<file path="src/rtl/vram_pixel_fetch.sv">
// vram_pixel_fetch
// Scanout fetch stage that sits directly after the 64K x 16 VRAM. On a
// line_start_i pulse it computes the line's first word address, reads
// WORDS_PER_LINE consecutive words (wrapping silently at 0xFFFF), buffers
// them in a small word FIFO and unpacks each word into four 4-bit palette
// indices, low nibble first.
//
// Ports:
//   clk, reset_n            clock, asynchronous active-low reset
//   line_start_i            1-cycle pulse: start (or restart) a line
//   line_y_i, base_addr_i   line number / frame base, sampled with line_start_i
//   vram_sel_o              VRAM read strobe (this block never writes)
//   vram_address_o          word address, 0 when vram_sel_o=0
//   vram_data_i             read data, valid one cycle after vram_sel_o
//   pixel_valid_o/ready_i   pixel stream handshake
//   pixel_o                 palette index (0 when not valid)
//   busy_o                  line in progress (FETCH or DRAIN)
//   dbg_state               current FSM state, for checkers
//
// Pixel handshake: a transfer happens on a rising clk edge where
// pixel_valid_o and pixel_ready_i are both 1. Once pixel_valid_o is 1 it
// stays 1, and pixel_o stays unchanged, until that transfer happens; only a
// line restart or reset may withdraw it.
module vram_pixel_fetch #(
  parameter int H_RES      = 640,
  parameter int FIFO_DEPTH = 8
) (
  input  logic        clk,
  input  logic        reset_n,
  input  logic        line_start_i,
  input  logic [9:0]  line_y_i,
  input  logic [15:0] base_addr_i,
  output logic        vram_sel_o,
  output logic [15:0] vram_address_o,
  input  logic [15:0] vram_data_i,
  output logic        pixel_valid_o,
  input  logic        pixel_ready_i,
  output logic [3:0]  pixel_o,
  output logic        busy_o,
  output logic [1:0]  dbg_state
);

  localparam int WORDS_PER_LINE = H_RES / 4;
  localparam int CW = $clog2(WORDS_PER_LINE + 1);
  localparam int NW = $clog2(FIFO_DEPTH + 1);
  localparam int PW = $clog2(FIFO_DEPTH);

  localparam logic [1:0] S_IDLE  = 2'd0;
  localparam logic [1:0] S_FETCH = 2'd1;
  localparam logic [1:0] S_DRAIN = 2'd2;

  logic [1:0]    state;
  logic [15:0]   line_addr;
  logic [CW-1:0] word_cnt;
  logic [15:0]   fifo_mem [FIFO_DEPTH];
  logic [PW-1:0] wr_ptr;
  logic [PW-1:0] rd_ptr;
  logic [NW-1:0] fifo_count;
  logic [NW-1:0] count_nxt;
  logic          inflight;
  logic [1:0]    nib_ptr;

  logic [15:0]   line_addr_calc;
  logic          issue;
  logic          last_issue;
  logic          push;
  logic          xfer;
  logic          pop;
  logic [15:0]   head_word;

  // Row offset truncated to 16 bits; the whole address space wraps.
  assign line_addr_calc = base_addr_i + 16'(32'(line_y_i) * 32'(WORDS_PER_LINE));

  // A slot is reserved for every read in flight, so a returning word always
  // has room even if the consumer stalls. No read is issued in a restart
  // cycle: its return would belong to the line being abandoned.
  assign issue = (state == S_FETCH) && !line_start_i &&
                 ((32'(fifo_count) + 32'(inflight)) < 32'(FIFO_DEPTH));
  assign last_issue = issue && (word_cnt == CW'(WORDS_PER_LINE - 1));

  // The in-flight flag is cleared by restart and reset, which is what
  // discards a stale return.
  assign push = inflight && !line_start_i;
  assign xfer = pixel_valid_o && pixel_ready_i;
  assign pop  = xfer && (nib_ptr == 2'd3);
  assign count_nxt = fifo_count + NW'(push) - NW'(pop);

  assign head_word      = fifo_mem[rd_ptr];
  assign vram_sel_o     = issue;
  assign vram_address_o = issue ? (line_addr + 16'(word_cnt)) : 16'd0;
  assign pixel_valid_o  = (fifo_count != '0);
  assign pixel_o        = pixel_valid_o ? head_word[{nib_ptr, 2'b00} +: 4] : 4'd0;
  assign busy_o         = (state != S_IDLE);
  assign dbg_state      = state;

  // Storage is not reset; nothing reads an entry before it is written.
  always_ff @(posedge clk) begin
    if (push) fifo_mem[wr_ptr] <= vram_data_i;
  end

  always_ff @(posedge clk or negedge reset_n) begin
    if (!reset_n) begin
      state      <= S_IDLE;
      line_addr  <= 16'd0;
      word_cnt   <= '0;
      wr_ptr     <= '0;
      rd_ptr     <= '0;
      fifo_count <= '0;
      inflight   <= 1'b0;
      nib_ptr    <= 2'd0;
    end else if (line_start_i) begin
      // Start or abort-and-restart: takes precedence over any pop this cycle.
      state      <= S_FETCH;
      line_addr  <= line_addr_calc;
      word_cnt   <= '0;
      wr_ptr     <= '0;
      rd_ptr     <= '0;
      fifo_count <= '0;
      inflight   <= 1'b0;
      nib_ptr    <= 2'd0;
    end else begin
      inflight   <= issue;
      fifo_count <= count_nxt;
      if (issue) word_cnt <= word_cnt + CW'(1);
      if (push)  wr_ptr   <= wr_ptr + PW'(1);
      if (xfer)  nib_ptr  <= nib_ptr + 2'd1;
      if (pop)   rd_ptr   <= rd_ptr + PW'(1);
      case (state)
        S_FETCH: if (last_issue) state <= S_DRAIN;
        // No reads are issued in DRAIN, so an empty FIFO after this cycle
        // means the last nibble has gone and nothing is in flight.
        S_DRAIN: if (count_nxt == '0) state <= S_IDLE;
        default: state <= S_IDLE;
      endcase
    end
  end

endmodule

</file>
<file path="config.mk">
export PLATFORM = asap7
export DESIGN_NAME = vram_pixel_fetch
export DESIGN_NICKNAME = d
export VERILOG_FILES = /design/src/rtl/vram_pixel_fetch.sv
export SDC_FILE = /design/constraint.sdc
export NUM_CORES = 1
export LEC_CHECK = 0
export ABC_AREA = 1
export BUFFER_PORTS_ARGS = -buffer_cell BUFx2_ASAP7_75t_R
export CORE_MARGIN = 2
export CORE_UTILIZATION = 55
export CORNER = BC
export CTS_CLUSTER_SIZE = 20
export DETAILED_ROUTE_END_ITERATION = 16
export PLACE_DENSITY = 0.78
export SETUP_SLACK_MARGIN = 5.0
export SLEW_MARGIN = 15
export SYNTH_ARGS = -nofsm -noshare
export SYNTH_HDL_FRONTEND = slang
export SYNTH_SLANG_ARGS = --single-unit
</file>
<file path="constraint.sdc">
# times in ps, capacitances in fF
create_clock -name clk -period 310 [get_ports clk]
set_input_delay 15.5 -clock clk [delete_from_list [all_inputs] [get_ports clk]]
set_output_delay 15.5 -clock clk [all_outputs]
set_load 2 [all_outputs]
</file>
# Word-level counts from Yosys, hierarchy flattened
# Memories as Yosys holds them, arrays and structs flattened.
# Index checks and enable logic that the tools add are counted.
# classes
addsub	9
multipliers	1
order_cmp	1
eq_ne	6
shift	1
mux	18
reduce_logical	15
# op_table
operator	n
adder 16 bit	1
adder 16 x 8 -> 16 bit	1
2-to-1 mux 16 bit	1
2-to-1 mux 8 bit	2
variable part select 16 x 5 -> 4 bit	1
2-to-1 mux 3 bit	4
multiplier 10 x 3 -> 11 bit (second input constant)	1
2-to-1 mux 2 bit	5
nonzero test 2 bit	5
adder 8 x 1 -> 8 bit (second input constant)	1
== test 8 bit (second input constant)	1
2-to-1 mux 4 bit	2
adder 3 x 1 -> 3 bit (second input constant)	2
logical AND 1 bit	6
inequality test 3 bit (second input constant)	2
adder 4 x 1 -> 5 bit	1
< comparator 5 x 4 -> 1 bit (second input constant)	1
adder 4 x 1 -> 4 bit	1
== test 2 bit (second input constant)	2
logical NOT 4 bit	1
one-hot mux 2 bit (2 select lines)	1
nonzero test 4 bit	1
subtractor 4 x 1 -> 4 bit	1
2-to-1 mux 1 bit	3
4 further kinds	4
# totals
ff_bits	39
ram_bits	128
elab_cells	60
memories	1
# memory_table
name	words	word_bits	read_ports	rd_clocked_by_memory_dff	wr	line	rtl
fifo_mem	8	16	1	0	1	55	logic [15:0] fifo_mem [FIFO_DEPTH];

# Logic depth before layout (Yosys ltp)
# Gate-level depths: netlist of the first run.
# depth
depth_word	8
mapped_depth	17

# Worst setup path before layout of the first run
# Ideal clock, no wire load.
# synth_timing
path_type	input-to-reg
from	input port line_y_i[4]
to	register line_addr[15]
setup_ps	15.3
t_arrival_ps	296.1
required_time_ps	294.7
path_slack_ps	-1.3
cell_stages	17
n_path_buf	1
path_cell_list	BUFx6f -> NAND2x1 -> INVx2 -> FAx1 -> INVx1 -> NAND3x1 -> NOR2x1 -> NOR2x1 -> NAND2x1 -> AOI21x1 -> NOR2x2 -> OAI21x1 -> NAND2x2 -> OAI21x1 -> NAND2x1 -> XOR2x2 -> OAI21x1
# synth_between
elab_chain_len	2
# synth_lines
item	line	rtl
start, declared	31	input logic [9:0] line_y_i,
multiplier 10 x 3 -> 11 bit	72	assign line_addr_calc = base_addr_i + 16'(32'(line_y_i) * 32'(WORDS_PER_LINE));
adder 16 bit	72	
end signal, assigned	114	line_addr <= line_addr_calc;
end, declared	53	logic [15:0] line_addr;
# No other way between the ends.
# A chain may end at the register's enable or synchronous reset.

# Final worst setup path of the first run
# layout_timing
from	register word_cnt[0]
to	output port vram_address_o[13]
# layout_between
elab_chain_len	2
# layout_lines
item	line	rtl
start, declared	54	logic [CW-1:0] word_cnt;
start signal, assigned	124	if (issue) word_cnt <= word_cnt + CW'(1);
adder 16 x 8 -> 16 bit	90	assign vram_address_o = issue ? (line_addr + 16'(word_cnt)) : 16'd0;
2-to-1 mux 16 bit	90	
end, declared	34	output logic [15:0] vram_address_o,
# No other way between the ends.

==> metrics, run 1 <==
filler-free cell count of the finished design 1,423; total CTS buffers 17; synth cell count leaders 169 x NAND2x1, 158 x OA21x2, 128 x DFFHQNx1; gr ovfl total 0; Root Buffer BUFx4; routed wire length 2720 um; Starting Density 56.4%; DRT Pass-1 Iters 4; io pins 71; CP Max Fanout 4; fin worst setup slack -28.6 ps; # rows 57; largest family of logic cells by synthesized area compound AO/OA/AOI/OAI gates; top post-synthesis cells by area DFFHQNx1 28%, OA21x2 12%, DFFASRHQNx1 11%; vias in the first global route 9,076; share of the synthesized area in the top cell type 27.6%; Async SR Flop Fraction 23.4%; period utilisation layout 109%; port buffer count 70; Worst VDD drop 0.00845 V; Mapped Area 135 um^2; Max Cap Viol 0; CP Class flop to output port; area leader, netlist DFFHQNx1; # diodes 0; # setup viols final 8; Yosys cell types 37; synthesized flop and latch total 167; H-tree levels 4; detailed-route via count 9,814; die area 388 um^2; RSZ-0062 raised after global routing yes; Leakage Power 108 nW; area grow syn2layout 20.5%; Total Power 2.40 mW; Final Hold Violating Endpoints 0; Layout Nets 1,351; Slew @ Worst Pin 133 ps; Max Slew Vio Count 0; Yosys warnings 1; Synth Area per Inst 0.128 um^2; worst skew pair latency 64 ps; CP Capture Type output port; count leader, synth NAND2x1; Core Region 240 um^2; Critical Path AT 323 ps; placer congestion estimate 0.594; ys flop type DFFHQNx1; routed vias/inst 6.90; CTS clk-pin slew, worst paths 15 ps; clk sink count 167; Critical Path RT 295 ps; total global-route track usage 8.35%; status finished with violations; Routed WL per cell 1.91 um; Clock Path Buffers 2; Clock Skews 4.30 ps; violated checks setup timing; CTS tree done; die height 19.7 um; half-perimeter wire length after placement 1770 um; 1st-iter DRT viols 211; simple-gate share of the synthesized area 21.9%; share of cells above drive strength 1 39.6%; Cell Pwr Density 14,700 nW/um^2; Mapped Cells 1,057; fin crit period 339 ps; Remaining DRCs 0; synthesized-area fraction occupied by adder cells 1.45%; Post-Place Cells 1,251; Slew HR 58.5%; die span in x 19.7 um; hold crit path type input port to flop; Startpoint Class flop; largest net degree at the start of global routing 40; Final ANT Viol Nets 0; Compound-Gate Fraction of Synth Area 27.3%; post-synthesis xor/xnor area fraction 4.40%; sequential element share of the synthesized area 38.5%; Highest Clock Rate 2950 MHz; global-route wire length before repair 4340 um
cells in the final DEF (no fill, tap or decap), types with 3 or more instances in the layout:
master	n
OA21x2	158
OAI22x1	5
NOR2x1	88
AOI221x1	3
INVx2	7
AOI21x1	29
NAND2x2	5
CKINVDCx8	5
DFFASRHQNx1	39
TIEHIx1	39
NAND2x1	167
OA211x2	8
OAI21x1	21
BUFx10	17
BUFx2	168
BUFx6f	6
DFFHQNx1	128
NAND3x1	5
FAx1	9
AO21x1	113
NOR3x1	4
INVx1	96
XOR2x2	27
XNOR2x2	8
AO221x1	12
AND3x1	25
BUFx3	59
AND2x2	25
OR2x2	4
routing by layer:
metal | up-vias | track usage (%) | wire length (um) | share of wire (%)
M1 | 3889 | - | - | -
M2 | 5335 | 19.3 | 1030 | 38
M3 | 511 | 17.2 | 1350 | 50
M4 | 79 | 1.91 | 264 | 9.7
M5 | 0 | 2.02 | 76 | 2.8
M6 | 0 | 0 | 0 | 0
M7 | - | 0 | 0 | 0
flip-flops by register name (all words and copies together), names as in the netlist:
name	count
line_addr	16
wr_ptr	3
fifo_count	4
word_cnt	8
rd_ptr	3
nib_ptr	2
fifo_mem	128
inflight	1
dbg_state	2
per-stage QoR:
stage	cell area, um^2	setup TNS, ps	hold WS (ps)	setup slack (ps)	util, %
2_1_floorplan	137	0	-1.40	1.50	-
3_3_place_gp	144	0	29.5	14.4	59.9
3_5_place_dp	144	0	29.7	10.5	59.9
5_1_grt	163	-263	3.17	-39.3	68.0
4_1_cts	161	-205	0.134	-30.1	67.1
6_report	163	-180	4.28	-28.6	68.0
power breakdown:
group | internal (mW) | switching (mW) | total [mW]
clock network | 0.419 | 0.402 | 0.821
logic | 0.330 | 0.272 | 0.602
registers | 0.906 | 0.0731 | 0.979
total | 1.65 | 0.747 | 2.40
logic make-up after synthesis:
group | Yosys count
AO/OA/AOI/OAI | 356
XOR/XNOR | 37
adder cells (fa/ha/maj) | 10
buffers and inverters | 158
flip-flops | 167
other | 1
AND/OR/NAND/NOR | 328
area by class of cell:
class	instances	area (um^2)
multi-input combinational	731	74.8
fill	1215	76.9
clock buffer	19	4.04
sequential	167	52.1
clock inverter	13	3.75
tie	39	1.71
tap	114	3.32
timing repair buffer	236	18.9
inverter	104	4.68
worst max-delay path, cell delays in order (launching register included):
cell and delay [ps]:
DFFASRHQNx1 43, OR2x2 21, FAx1 19, OA21x2 22, OA21x2 20, NAND2x2 12, AO211x2 23, AOI21x1 12
NAND2x1 15, NOR2x1 18, BUFx6f 19, NAND3x1 9, AOI21x1 9, BUFx3 16
final timing paths:
| kind | start | end | slack [ps] | depth (start not counted) |
|---|---|---|---|---|
| hold reg to reg | fifo_mem[5][2]$_DFFE_PP_ | fifo_mem[5][2]$_DFFE_PP_ | 45 | 2 |
| setup reg to reg | fifo_count[2]$_DFF_PN0_ | dbg_state[1]$_DFFE_PN0P_ | 25 | 11 |
| setup / recovery | word_cnt[0]$_DFFE_PN0P_ | vram_address_o[13] | -29 | 13 |
| hold / removal | line_y_i[0] | line_addr[5]$_DFFE_PN0P_ | 4 | 6 |
| max in group asynchronous | reset_n | line_addr[4]$_DFFE_PN0P_ | 271 | 4 |
| min in group asynchronous | reset_n | line_addr[2]$_DFFE_PN0P_ | 7 | 4 |
timing repair:
action                                  in CTS  in global routing
hold buffers                               110                  2
setup buffers                               12                 16
hold endpoints to repair                   190                  9
endpoints found under the setup margin      13                 14
cloned                                       0                  1
pin swaps                                   11                 13
gates resized for setup                     14                 16
(Power assumes the default switching activity.)
==> run 2: changes to the inputs <==
- clock period: 310 -> 280 ps (I/O delays scaled with it)
==> run 2 against run 1 <==
The run still ends with setup timing unresolved. Clock power down 5.2%. Clock-buffer cell count down 2. Critical path type unchanged. Die area is the same. First-iteration DRC count decreased by 13%.
==> metrics, run 2 (same netlist as run 1, synthesis figures left out) <==
Max Slew Vio Count 0; Post-Place Cells 1,272; Worst VDD drop 0.00618 V; Critical Path AT 320 ps; half-perimeter wire length after placement 1830 um; WHS 0.487 ps; Slew HR 60.5%; total global-route track usage 8.88%; Routed WL per cell 1.99 um; die area 388 um^2; die span in x 19.7 um; share of cells above drive strength 1 40.8%; Final ANT Viol Nets 0; filler-free cell count of the finished design 1,441; Root Buffer BUFx4; period utilisation layout 119%; status finished with violations; CP Capture Type output port; Clock Path Buffers 2; Total Power 2.54 mW; global-route wire length before repair 4570 um; CP cell instances OR2x2 -> FAx1 -> OA21x2 -> OA21x2 -> NAND2x2 -> AO211x2 -> AOI21x1 -> NAND2x1 -> NOR2x1 -> BUFx3 -> NAND3x1 -> AOI21x1 -> BUFx3; Leakage Power 111 nW; reg2reg end dbg_state[1]$_DFFE_PN0P_; Max Cap Viol 0; DR WL M3 1370 um; stages on the worst setup path 13; placed cell area 146 um^2; area grow syn2layout 21.5%; Slowest cell on crit path DFFASRHQNx1; gr ovfl total 0; most common cell after layout, fill and taps aside NAND2x1; DRT Pass-1 Iters 4; routed vias/inst 6.96; detailed-route via count 10.0k; Final Cell Area 165 um^2; CP Class flop to output port; placer congestion estimate 0.572; Placement Setup Slack -11.6 ps; Layout Nets 1,371; commonest non-fill, non-tap cells in the layout 165 x NAND2x1, 164 x BUFx2, 158 x OA21x2, 128 x DFFHQNx1, 113 x AO21x1; fin util 68.5%; Startpoint Class flop; total CTS buffers 17; Cell Pwr Density 15,400 nW/um^2; routed wl M4 328 um; worst skew pair latency 65 ps; fin worst setup slack -53.8 ps; hold crit path type input port to asynchronous set/reset pin; die height 19.7 um; worst r2r src fifo_count[2]$_DFF_PN0_; filler cell count 1,216; max FFs per register 128; worst r2r path cells 11; # rows 57; largest net degree at the start of global routing 40; 1st-iter DRT viols 183; clk sink count 167; Remaining DRCs 0; RSZ-0062 raised after global routing yes; H-tree levels 4; crit-path max cell delay 43 ps; biggest regs fifo_mem: 128 flops, line_addr: 16 flops, word_cnt: 8 flops; Core Region 240 um^2; CP Max Fanout 4; # setup viols final 15; Final Hold Violating Endpoints 0; io pins 71; port buffer count 70; total negative slack -510 ps; Worst path top cell family by delay compound AO/OA/AOI/OAI gates; R2R setup slack 13 ps; vias in the first global route 9,245; routed wire length 2870 um; WP buf/inv 2; fin crit period 334 ps; Critical Path RT 266 ps; wire length on M2 1090 um; CTS tree done; CTS clk-pin slew, worst paths 14 ps; # diodes 0; Slew @ Worst Pin 126 ps; highest routing layer actually used M5; violated checks setup timing; Clock Skews 6.43 ps; Highest Clock Rate 3000 MHz; Starting Density 56.4%; largest register by flop count fifo_mem
run 2: worst register-to-register path: stages, from the launching register on:
cell	delay, ps
DFFASRHQNx1	46
AND2x4	19
AND3x4	24
NOR2x2	11
NAND2x2	11
XNOR2x2	28
NAND2x1	14
INVx1	13
FAx1	45
NAND2x1	20
NOR3x1	12
OAI21x1	10
run 2: final cells by class:
type,count,area [um^2],share of cell area [%]
Clock buffer,17,3.37,2.05
Timing Repair inverter,1,0.0437,0.0266
Tie cell,39,1.71,1.04
Multi-Input combinational cell,731,75.3,45.8
Inverter,104,4.69,2.85
Sequential cell,167,52.1,31.7
Timing Repair Buffer,255,21.6,13.1
Clock inverter,13,2.41,1.46
Tap cell,114,3.32,2.02
run 2: routing by layer:
metal	GRT usage, %	vias up
M1	-	3927
M2	21.2	5436
M3	17.7	592
M4	2.36	74
M5	1.95	0
M6	0	0
M7	0	-
run 2: worst max path at each step:
stage	startpoint	end	slack [ps]
after floorplan	line_y_i[4]	line_addr[15]$_DFFE_PN0P_	-24
after global placement	line_y_i[2]	line_addr[14]$_DFFE_PN0P_	0.5
after detailed placement	line_y_i[2]	line_addr[14]$_DFFE_PN0P_	-12
after CTS	line_addr[0]$_DFFE_PN0P_	vram_address_o[13]	-53
after global routing	word_cnt[0]$_DFFE_PN0P_	vram_address_o[14]	-64
final	word_cnt[0]$_DFFE_PN0P_	vram_address_o[13]	-54
run 2: report_power, final:
group | internal, mW | switching, mW | total (mW)
Sequential | 1.00 | 0.0789 | 1.08
Combinational | 0.374 | 0.308 | 0.681
Clock | 0.378 | 0.401 | 0.778
run 2: timing repair:
action                                 CTS  global route
gates resized for setup                 53            10
hold buffers                           108             1
endpoints found under the hold margin  189             2
setup endpoints to repair               16            17
pin swaps                               23            12
setup buffers                           18             7
gates cloned                             6             0
==> run 3: changes to the inputs <==
- BUFFER_PORTS_ARGS: -buffer_cell BUFx2_ASAP7_75t_R -> not set
- CORE_UTILIZATION: 55 -> 58
- DONT_BUFFER_PORTS: not set -> 1
- PLACE_DENSITY: 0.78 -> 0.79
==> run 3 against run 2 <==
The run still ends with setup timing unresolved. Die area down 4.1%. Combinational power up 1%. Register-to-register slack about the same. Largest power group unchanged. Sequential share of layout area up 0.39 points. Largest cell class unchanged. Highest routed layer unchanged. Clock skew is 2.6 ps lower. Setup slack better by 2.7 ps. Wire length fell by 1.7%.
==> metrics, run 3 (same netlist as run 1, synthesis figures left out) <==
port buffer count 0; violated checks setup timing; 1st-iter DRT viols 208; gr ovfl total 0; half-perimeter wire length after placement 1790 um; Final ANT Viol Nets 0; Clock Path Buffers 2; Final Hold Violating Endpoints 0; Slew HR 52.5%; Leakage Power 108 nW; Worst VDD drop 0.00560 V; max FFs per register 128; total global-route track usage 9.20%; reg2reg end fifo_count[1]$_DFF_PN0_; most common cell after layout, fill and taps aside BUFx2; DRT Pass-1 Iters 4; routed wire length 2820 um; vias in the first global route 9,042; Routed WL per cell 1.99 um; Root Buffer BUFx4; RSZ-0062 raised after global routing yes; Core Region 230 um^2; # rows 56; commonest non-fill, non-tap cells in the layout 169 x BUFx2, 165 x NAND2x1, 158 x OA21x2, 128 x DFFHQNx1, 113 x AO21x1; R2R setup slack 12 ps; Highest Clock Rate 3020 MHz; placer congestion estimate 0.571; biggest regs fifo_mem: 128 flops, line_addr: 16 flops, word_cnt: 8 flops; # setup viols final 14; largest register by flop count fifo_mem; DR WL M3 1340 um; routed vias/inst 7.08; die height 19.3 um; filler-free cell count of the finished design 1,416; hold crit path type input port to flop; Cell Pwr Density 16,100 nW/um^2; Startpoint Class flop; H-tree levels 4; worst r2r path cells 11; detailed-route via count 10.0k; Total Power 2.62 mW; CP Max Fanout 5; Critical Path AT 317 ps; Slew @ Worst Pin 152 ps; Starting Density 58.8%; Clock Skews 3.84 ps; area grow syn2layout 20.0%; placed cell area 140 um^2; CTS clk-pin slew, worst paths 16 ps; Max Slew Vio Count 0; Final Cell Area 163 um^2; global-route wire length before repair 4480 um; Worst Setup SP word_cnt[0]$_DFFE_PN0P_; total CTS buffers 17; CP Capture Type output port; CP Class flop to output port; Remaining DRCs 0; Post-Place Cells 1,188; die area 372 um^2; largest net degree at the start of global routing 40; Critical Path RT 266 ps; fin crit period 331 ps; fin worst setup slack -51.1 ps; wire length on M2 1070 um; # diodes 0; worst skew pair latency 63 ps; status finished with violations; Critical Path Sink vram_address_o[12]; share of cells above drive strength 1 39.9%; total negative slack -389 ps; period utilisation layout 118%; CTS tree done; Layout Nets 1,346; Max Cap Viol 0; worst r2r src fifo_count[2]$_DFF_PN0_; clk sink count 167; routed wl M4 325 um; die span in x 19.3 um; io pins 71
run 3: cell types whose count changed in the layout (fill, tap and decap cells not counted), sizes merged:
cell     change
BUF         -23
CKINVDC      +3
INV          -3
run 3: worst min-delay path by stage:
| stage | slack (ps) | from | end | depth (start not counted) |
|---|---|---|---|---|
| 2_1_floorplan | -3 | reset_n | dbg_state[0]$_DFFE_PN0P_ | 0 |
| 3_3_place_gp | -2 | reset_n | line_addr[3]$_DFFE_PN0P_ | 0 |
| 4_1_cts | 0.5 | base_addr_i[9] | line_addr[11]$_DFFE_PN0P_ | 7 |
| 5_1_grt | 0.8 | base_addr_i[12] | line_addr[12]$_DFFE_PN0P_ | 5 |
| 3_5_place_dp | -2 | reset_n | line_addr[3]$_DFFE_PN0P_ | 0 |
| 6_report | 1 | base_addr_i[12] | line_addr[12]$_DFFE_PN0P_ | 5 |
run 3: layout make-up:
cell class              instances  area (um^2)
tie cells                      39         1.71
multi-input cells             731         75.2
repair buffers                231         18.7
flip-flops and latches        167         52.1
clock inverters                14         3.30
fillers                      1128         67.7
well taps                     112         3.27
clock buffers                  18         3.60
inverters                     104         4.68
run 3: repair_timing:
action	4_1_cts	5_1_grt
setup buffers	16	10
hold buffers	168	0
pin swaps	12	13
cloned	1	1
hold endpoints to repair	203	0
endpoints found under the setup margin	16	16
resized for setup	17	7
run 3: power breakdown:
group,switching [mW],internal (mW)
Sequential,0.0797,1.00
Combinational,0.308,0.380
Clock,0.432,0.414
Total,0.819,1.80
run 3: layer usage:
| metal | share of wire [%] | track usage, % |
|---|---|---|
| M5 | 3.0 | 2.03 |
| M6 | 0 | 0 |
| M3 | 47 | 17.9 |
| M4 | 12 | 2.36 |
| M7 | 0 | 0 |
| M2 | 38 | 22.6 |
run 3: through the flow:
step           utilization, %  hold slack [ps]  setup WS [ps]
6_report                 70.6             1.02          -51.1
5_1_grt                  70.6            0.820          -62.4
4_1_cts                  70.0            0.472          -55.0
3_5_place_dp             60.7            -1.82          -28.8
3_3_place_gp             60.7            -1.83          -24.6
2_1_floorplan               -            -2.90          -23.8
run 3: worst max-delay path, stage by stage (launching register included):
cell	delay (ps)
DFFASRHQNx1	44
OR2x2	23
FAx1	24
OA21x2	24
OA21x2	19
NAND2x2	9
AO211x2	19
AOI21x1	12
NAND2x1	13
NOR2x1	21
NAND2x1	12
AND2x2	18
NOR2x1	11
